## src/rtl/cpu_snapshot_scheduler.sv

```systemverilog
// Once-per-frame CPU/memory snapshot sequencer for the VGA debug view.
// Captures into one bank of a double-buffered shadow store while the pixel side reads the other.
module cpu_snapshot_scheduler #(
  parameter int DATA_WIDTH           = 16,
  parameter int CPU_ELEMENTS         = 10,
  parameter int MEMORY_ADDRESS_WIDTH = 11,
  parameter int MEM_WORDS            = 16,
  parameter logic [MEMORY_ADDRESS_WIDTH-1:0] MEM_BASE = '0,
  parameter int SETTLE_CYCLES        = 1,
  parameter int READ_LATENCY         = 1,
  localparam int RIW = (CPU_ELEMENTS > 1) ? $clog2(CPU_ELEMENTS) : 1,
  localparam int MIW = (MEM_WORDS > 1) ? $clog2(MEM_WORDS) : 1
) (
  input  logic                            clock_in,
  input  logic                            reset_in,
  input  logic                            v_sync_in,
  input  logic [DATA_WIDTH-1:0]           cpu_content_in,
  input  logic [DATA_WIDTH-1:0]           instruction_memory_in,
  input  logic [DATA_WIDTH-1:0]           data_memory_in,
  output logic [CPU_ELEMENTS-1:0]         content_enable_out,
  output logic [MEMORY_ADDRESS_WIDTH-1:0] instruction_address_out,
  output logic [MEMORY_ADDRESS_WIDTH-1:0] data_address_out,
  input  logic [RIW-1:0]                  reg_index_in,
  input  logic [MIW-1:0]                  mem_index_in,
  output logic [DATA_WIDTH-1:0]           reg_value_out,
  output logic [DATA_WIDTH-1:0]           instr_value_out,
  output logic [DATA_WIDTH-1:0]           data_value_out,
  output logic                            busy_out,
  output logic                            snapshot_valid_out,
  output logic                            overrun_out
);

  localparam int IW   = (RIW > MIW) ? RIW : MIW;
  localparam int HMAX = (SETTLE_CYCLES > READ_LATENCY) ? SETTLE_CYCLES : READ_LATENCY;
  localparam int HW   = $clog2(HMAX + 2);

  localparam logic [1:0] S_IDLE = 2'd0;
  localparam logic [1:0] S_REG  = 2'd1;
  localparam logic [1:0] S_MEM  = 2'd2;
  localparam logic [1:0] S_SWAP = 2'd3;

  logic [1:0]    state;
  logic [IW-1:0] idx;
  logic [HW-1:0] hold;
  logic          vs_d;
  logic          disp;
  logic          cap;
  logic          trigger;

  logic [1:0][CPU_ELEMENTS-1:0][DATA_WIDTH-1:0] regs;
  logic [1:0][MEM_WORDS-1:0][DATA_WIDTH-1:0]    instr;
  logic [1:0][MEM_WORDS-1:0][DATA_WIDTH-1:0]    data;

  assign trigger = vs_d & ~v_sync_in;
  assign cap     = ~disp;

  always_ff @(posedge clock_in or posedge reset_in) begin
    if (reset_in) begin
      state              <= S_IDLE;
      idx                <= '0;
      hold               <= '0;
      vs_d               <= 1'b1;
      disp               <= 1'b0;
      snapshot_valid_out <= 1'b0;
      overrun_out        <= 1'b0;
      regs               <= '0;
      instr              <= '0;
      data               <= '0;
    end else begin
      vs_d <= v_sync_in;
      // Any fall outside IDLE (including the SWAP cycle) is dropped and flagged.
      if (trigger && state != S_IDLE) overrun_out <= 1'b1;
      case (state)
        S_IDLE: if (trigger) begin
          state <= S_REG;
          idx   <= '0;
          hold  <= '0;
        end
        S_REG: if (hold == HW'(SETTLE_CYCLES)) begin
          regs[cap][idx[RIW-1:0]] <= cpu_content_in;
          hold <= '0;
          if (idx == IW'(CPU_ELEMENTS - 1)) begin
            idx   <= '0;
            state <= S_MEM;
          end else begin
            idx <= idx + IW'(1);
          end
        end else begin
          hold <= hold + HW'(1);
        end
        S_MEM: if (hold == HW'(READ_LATENCY)) begin
          instr[cap][idx[MIW-1:0]] <= instruction_memory_in;
          data[cap][idx[MIW-1:0]]  <= data_memory_in;
          hold <= '0;
          if (idx == IW'(MEM_WORDS - 1)) begin
            idx   <= '0;
            state <= S_SWAP;
          end else begin
            idx <= idx + IW'(1);
          end
        end else begin
          hold <= hold + HW'(1);
        end
        default: begin
          disp               <= ~disp;
          snapshot_valid_out <= 1'b1;
          state              <= S_IDLE;
        end
      endcase
    end
  end

  assign busy_out           = (state != S_IDLE);
  assign content_enable_out = (state == S_REG) ? (CPU_ELEMENTS'(1) << idx) : '0;

  // Address wraps naturally at the address width.
  always_comb begin
    instruction_address_out = MEM_BASE;
    if (state == S_MEM) instruction_address_out = MEM_BASE + MEMORY_ADDRESS_WIDTH'(idx);
  end
  assign data_address_out = instruction_address_out;

  always_comb begin
    reg_value_out   = '0;
    instr_value_out = '0;
    data_value_out  = '0;
    if (32'(reg_index_in) < CPU_ELEMENTS) reg_value_out = regs[disp][reg_index_in];
    if (32'(mem_index_in) < MEM_WORDS) begin
      instr_value_out = instr[disp][mem_index_in];
      data_value_out  = data[disp][mem_index_in];
    end
  end

endmodule

```

## config.mk

```make
export PLATFORM = ihp-sg13g2
export DESIGN_NAME = cpu_snapshot_scheduler
export DESIGN_NICKNAME = d
export VERILOG_FILES = /design/src/rtl/cpu_snapshot_scheduler.sv
export SDC_FILE = /design/constraint.sdc
export NUM_CORES = 2
export LEC_CHECK = 0
export ABC_AREA = 1
export ABC_CLOCK_PERIOD_IN_PS = 32600
export BUFFER_PORTS_ARGS = -buffer_cell sg13g2_buf_2
export CAP_MARGIN = 0
export CORE_MARGIN = 17
export CORE_UTILIZATION = 45
export CTS_CLUSTER_SIZE = 8
export DETAILED_ROUTE_END_ITERATION = 12
export SLEW_MARGIN = 25
export SYNTH_ARGS = -nofsm -noshare
export SYNTH_HDL_FRONTEND = slang
export SYNTH_SLANG_ARGS = --single-unit
```

## constraint.sdc

```tcl
create_clock -name clock_in -period 32.6 [get_ports clock_in]
set_input_delay 3.26 -clock clock_in [delete_from_list [all_inputs] [get_ports clock_in]]
set_output_delay 3.26 -clock clock_in [all_outputs]
set_load 0.01 [all_outputs]
```

After elaboration in Yosys (flattened, before gate mapping)
Cells that the tools add are included.
W data, S select, Z words.
{"block": "totals", "register_bits": 1356, "latch_bits": 0, "ram_bits": 0, "mem_bits_ro": 0, "in_bits": 59, "out_inout_bits": 83, "wordCells": 168, "mem_count": 0}
{"block": "classes", "add_sub_neg": 2, "multipliers": 0, "n_div": 0, "order_cmp": 8, "n_eq_ne": 10, "shifts": 1, "n_mux": 39, "bitwise": 3, "reduce_logical": 14}
{"cell": "$mux W256", "count": 5}
{"cell": "$bwmux W512", "count": 2}
{"cell": "$mux W160", "count": 3}
{"cell": "$bwmux W320", "count": 1}
{"cell": "$demux W256 S1", "count": 1}
{"cell": "$bmux W16 S4", "count": 3}
{"cell": "$demux W160 S1", "count": 1}
{"cell": "$mux W16", "count": 5}
{"cell": "$demux W16 S4", "count": 1}
{"cell": "$mux W4", "count": 6}
{"cell": "$lt A4 B5 Y1 const B", "count": 3}
{"cell": "$mux W2", "count": 7}
{"cell": "$pmux W4 S3", "count": 1}
{"cell": "$mux W10", "count": 1}
{"cell": "$ne A2 B2 Y1 const B", "count": 5}
{"cell": "$shl A1 B4 Y10 const A", "count": 1}
{"cell": "$eq A4 B4 Y1 const B", "count": 2}
{"cell": "$pmux W2 S3", "count": 1}
{"cell": "$reduce_and A2 Y1", "count": 3}
{"cell": "$reduce_and A5 Y1", "count": 1}
{"cell": "$add A4 B1 Y4 const B", "count": 1}
{"cell": "$eq A2 B1 Y1 const B", "count": 2}
{"cell": "$ge A4 B1 Y1 const B", "count": 1}
{"cell": "$lt A1 B2 Y1 const B", "count": 2}
{"cell": "other kinds (14)", "count": 18}

Depth between registers and ports, before layout
{"block": "depth", "depth_word": 7, "mapped_depth": 12, "depth_no_buf": 9}

Worst setup path after synthesis
OpenSTA, ideal clock, no wires.
{"block": "synth_timing", "path_type": "in2out", "startpoint": "input reg_index_in[1]", "endpoint": "output reg_value_out[0]", "arrival_ps": 4009, "required_time_ps": 29340, "setup_slack_ps": 25331, "cell_stages": 10, "n_path_buf": 6, "path_cell_list": "buf_4 -> inv_1 -> buf_8 -> buf_8 -> buf_8 -> nand3_1 -> buf_4 -> buf_8 -> a21o_1 -> nand2_1"}
{"block": "synth_via", "elab_chain_cells": 3, "word_cells_on_any_way": 4, "cone_classes": "1 x order compare; 3 x mux"}
{"element": "start, declared", "line": "23", "text": "input logic [RIW-1:0] reg_index_in,"}
{"element": "$bmux W16 S4", "line": "127", "text": "if (32'(reg_index_in) < CPU_ELEMENTS) reg_value_out = regs[disp][reg_index_in];"}
{"element": "$mux W16 (not written as such)", "line": "127"}
{"element": "$mux W16 (*)", "line": "127"}
{"element": "end, declared", "line": "25", "text": "output logic [DATA_WIDTH-1:0] reg_value_out,"}
Every way passes the cells marked *; elsewhere a longest branch is shown, timed or not. The select of a mux whose other input is x is not followed.

Final worst setup path
{"block": "layout_timing", "startpoint": "input mem_index_in[1]", "endpoint": "output instr_value_out[1]"}
{"block": "layout_via", "elab_chain_cells": 2}
{"element": "start, declared", "line": "24", "text": "input logic [MIW-1:0] mem_index_in,"}
{"element": "$bmux W16 S4", "line": "129", "text": "instr_value_out = instr[disp][mem_index_in];"}
{"element": "$mux W16 (not written as such)", "line": "129"}
{"element": "end, declared", "line": "26", "text": "output logic [DATA_WIDTH-1:0] instr_value_out,"}
No other way between the ends. The select of a mux whose other input is x is not followed.

==> out/metrics.csv <==
metric,value,unit
status,"finished, violations left",
violated checks,max-fanout violations,
CP endpoint kind,output port,
num rows,141,
Crit Path Max Fanout,8,
max_cap viols,0,
Syn Inst Count,8002,
total number of vias,58100,
clk sinks,1356,
Final Hold Vio Count,0,
ant diodes,0,
I/O Buffers,127,
largest net degree at the start of global routing,17,
Mapped Area,130000,µm²
CORE AREA,287000,µm²
crit path DAT,6.19,ns
Startpoint Class,input port,
PwrDens,36.5,nW/µm²
clk slew on worst S/H paths,0.02,ns
DR iter-0 viols,3600,
initial antenna violation count,2,
Die Ht,572,µm
fmax,0.106,GHz
synth unique cells,27,
Post-CTS Resized,0,
leak pwr,10400,nW
crit path kind,input port to output port,
worst hold path type,flip-flop to flip-flop,
share of cells above drive strength 1,6.38,%
Die Span X,572,µm
Metal4 routed wirelength,10600,µm
tapcells inserted,0,
hold path cells,1,
Routed WL per cell,32.1,µm
max_slew headroom,81.8,%
sequential area share after synthesis,50.9,%
Setup Skew,0.0192,ns
fin crit share,29.0,%
cells on worst reg2reg path,10,
die area,328000,µm²
total track usage,10.8,%
cell area after layout,135000,µm²
Vias/cell,6.59,
min cycle time layout,9.46,ns
synthesis-to-layout area growth,3.77,%
H-tree Lvls,5,
setup TNS,0,ns
"flops & latches, synth",1356,
Metal3 Routed Length,134000,µm
hold_buf cts,0,
postcts setup bufs,0,
DR pass1 iterations,5,
Overflow after GRT,0,
"Cell Area, Placed",125000,µm²
unrepaired setup endpoints after global routing,false,
Detail Route Antenna Nets,0,
DRC Markers,0,
# setup viols final,0,
effective utilization at floorplan,45.5,%
VDD IR max,2.52,mV
CTS max path bufs,4,
clk root buf,buf_16,
CP Data Required Time,29.34,ns
Nets,8856,
CTS Buf Count,219,
number of top-level pins,142,
synth warn,1,
Worst-Skew Late Latency,0.45,ns
hpwl dp,214000,µm
Mean Syn Cell Area,16.3,µm²
DR top layer,Metal5,
Slew Limit Fails,0,
wire length on Metal2,139000,µm
actual slew at the worst max-slew pin,0.456,ns
Post-Route WL,283000,µm
routability cong.,0.506,
FF-to-FF setup slack,29.67,ns
max-fanout violation count,1,
vias in the first global route,57700,
global-route wire length before repair,426000,µm
CTS tree,built,
## cell usage after synthesis, drive strengths merged
cell type / n / area, µm²
nand2: 2531 / 19000
o21ai: 1398 / 12700
dfrbpq: 1356 / 66400
nand3: 874 / 7930
buf: 766 / 15500
nand2b: 390 / 3540
inv: 302 / 1670
nor2: 139 / 1050
a21oi: 120 / 1090
nand3b: 82 / 1040
nor2b: 13 / 118
nor3: 13 / 147
a21o: 12 / 152
xnor2: 3 / 43.5
a22oi: 1 / 10.8
nand4: 1 / 10.9
tielo: 1 / 7.26
## flip-flops by register name, indices dropped and copies added, names as in the netlist
name / count
data: 512
instr: 512
regs: 320
idx: 4
hold: 2
state: 2
disp: 1
overrun_out: 1
snapshot_valid_out: 1
vs_d: 1
## critical path, stage by stage
cell      delay (ns)
buf_2           0.10
buf_1           0.15
buf_1           0.18
buf_1           0.18
buf_1           0.26
buf_1           0.21
buf_1           0.19
buf_1           0.19
buf_1           0.19
buf_1           0.15
buf_1           0.17
buf_1           0.19
buf_1           0.19
nor2_1          0.06
nand3b_1        0.11
nand3_1         0.06
nand3_1         0.09
nand2_1         0.05
nand2_1         0.05
nand2_1         0.06
buf_2           0.10
## logic make-up after synthesis
family / synth area share, %
buf+inv: 13.1
other cells: 0.00557
simple gates: 25.2
flops: 50.9
xor+xnor: 0.0334
compound gates: 10.7
## placed cells by master, fill, tap and decap left out, types with 120 or more instances in the layout
| cell | count |
|---|---|
| buf_2 | 127 |
| dfrbpq_1 | 1356 |
| nand2_1 | 2349 |
| nand3_1 | 874 |
| nor2_1 | 129 |
| nand2_2 | 182 |
| o21ai_1 | 1398 |
| buf_1 | 1200 |
| inv_1 | 295 |
| buf_16 | 229 |
| a21oi_1 | 120 |
| nand2b_1 | 389 |
## power breakdown
group          internal, mW  switching [mW]
registers              2.51           0.108
clock network          1.02           0.524
logic                 0.289           0.482
## metal layers
metal   GRT usage, %  up-vias
Metal1             -    28600
Metal2          25.0    27900
Metal3          18.6     1481
Metal4         0.266       34
Metal5        0.0318        -
## area by class of cell
type                    count  area (µm²)
clock inverters             1        5.44
multi-input cells        5577       46800
clock buffers             230       10400
repair buffers           1327        9860
flip-flops and latches   1356       66400
tie cells                  14         102
fillers                 16700      151000
inverters                 302        1670
## final timing paths
check,start,endpoint
worst max-delay path,mem_index_in[1],instr_value_out[1]
worst min-delay path,overrun_out$_DFFE_PP0P_,overrun_out$_DFFE_PP0P_
worst max register to register,idx[3]$_DFFE_PP0P_,data[290]$_DFFE_PP0P_
worst min register to register,overrun_out$_DFFE_PP0P_,overrun_out$_DFFE_PP0P_
max in group asynchronous,reset_in,regs[197]$_DFFE_PP0P_
min in group asynchronous,reset_in,data[466]$_DFFE_PP0P_
## stage by stage
step | instances | power, mW | util (%) | setup slack (ns) | hold slack (ns)
floorplan | 8015 | 3.41 | - | 6.45 | 0.264
global placement | 8576 | 3.36 | 43.6 | 23.22 | 0.274
detailed placement | 8576 | 3.38 | 43.6 | 23.18 | 0.277
CTS | 8807 | 4.93 | 47.2 | 23.16 | 0.285
global route | 8807 | 5.11 | 47.2 | 22.81 | 0.295
finish | 8807 | 4.94 | 47.2 | 23.15 | 0.282
No activity file was read; power rests on OpenSTA's default activity.
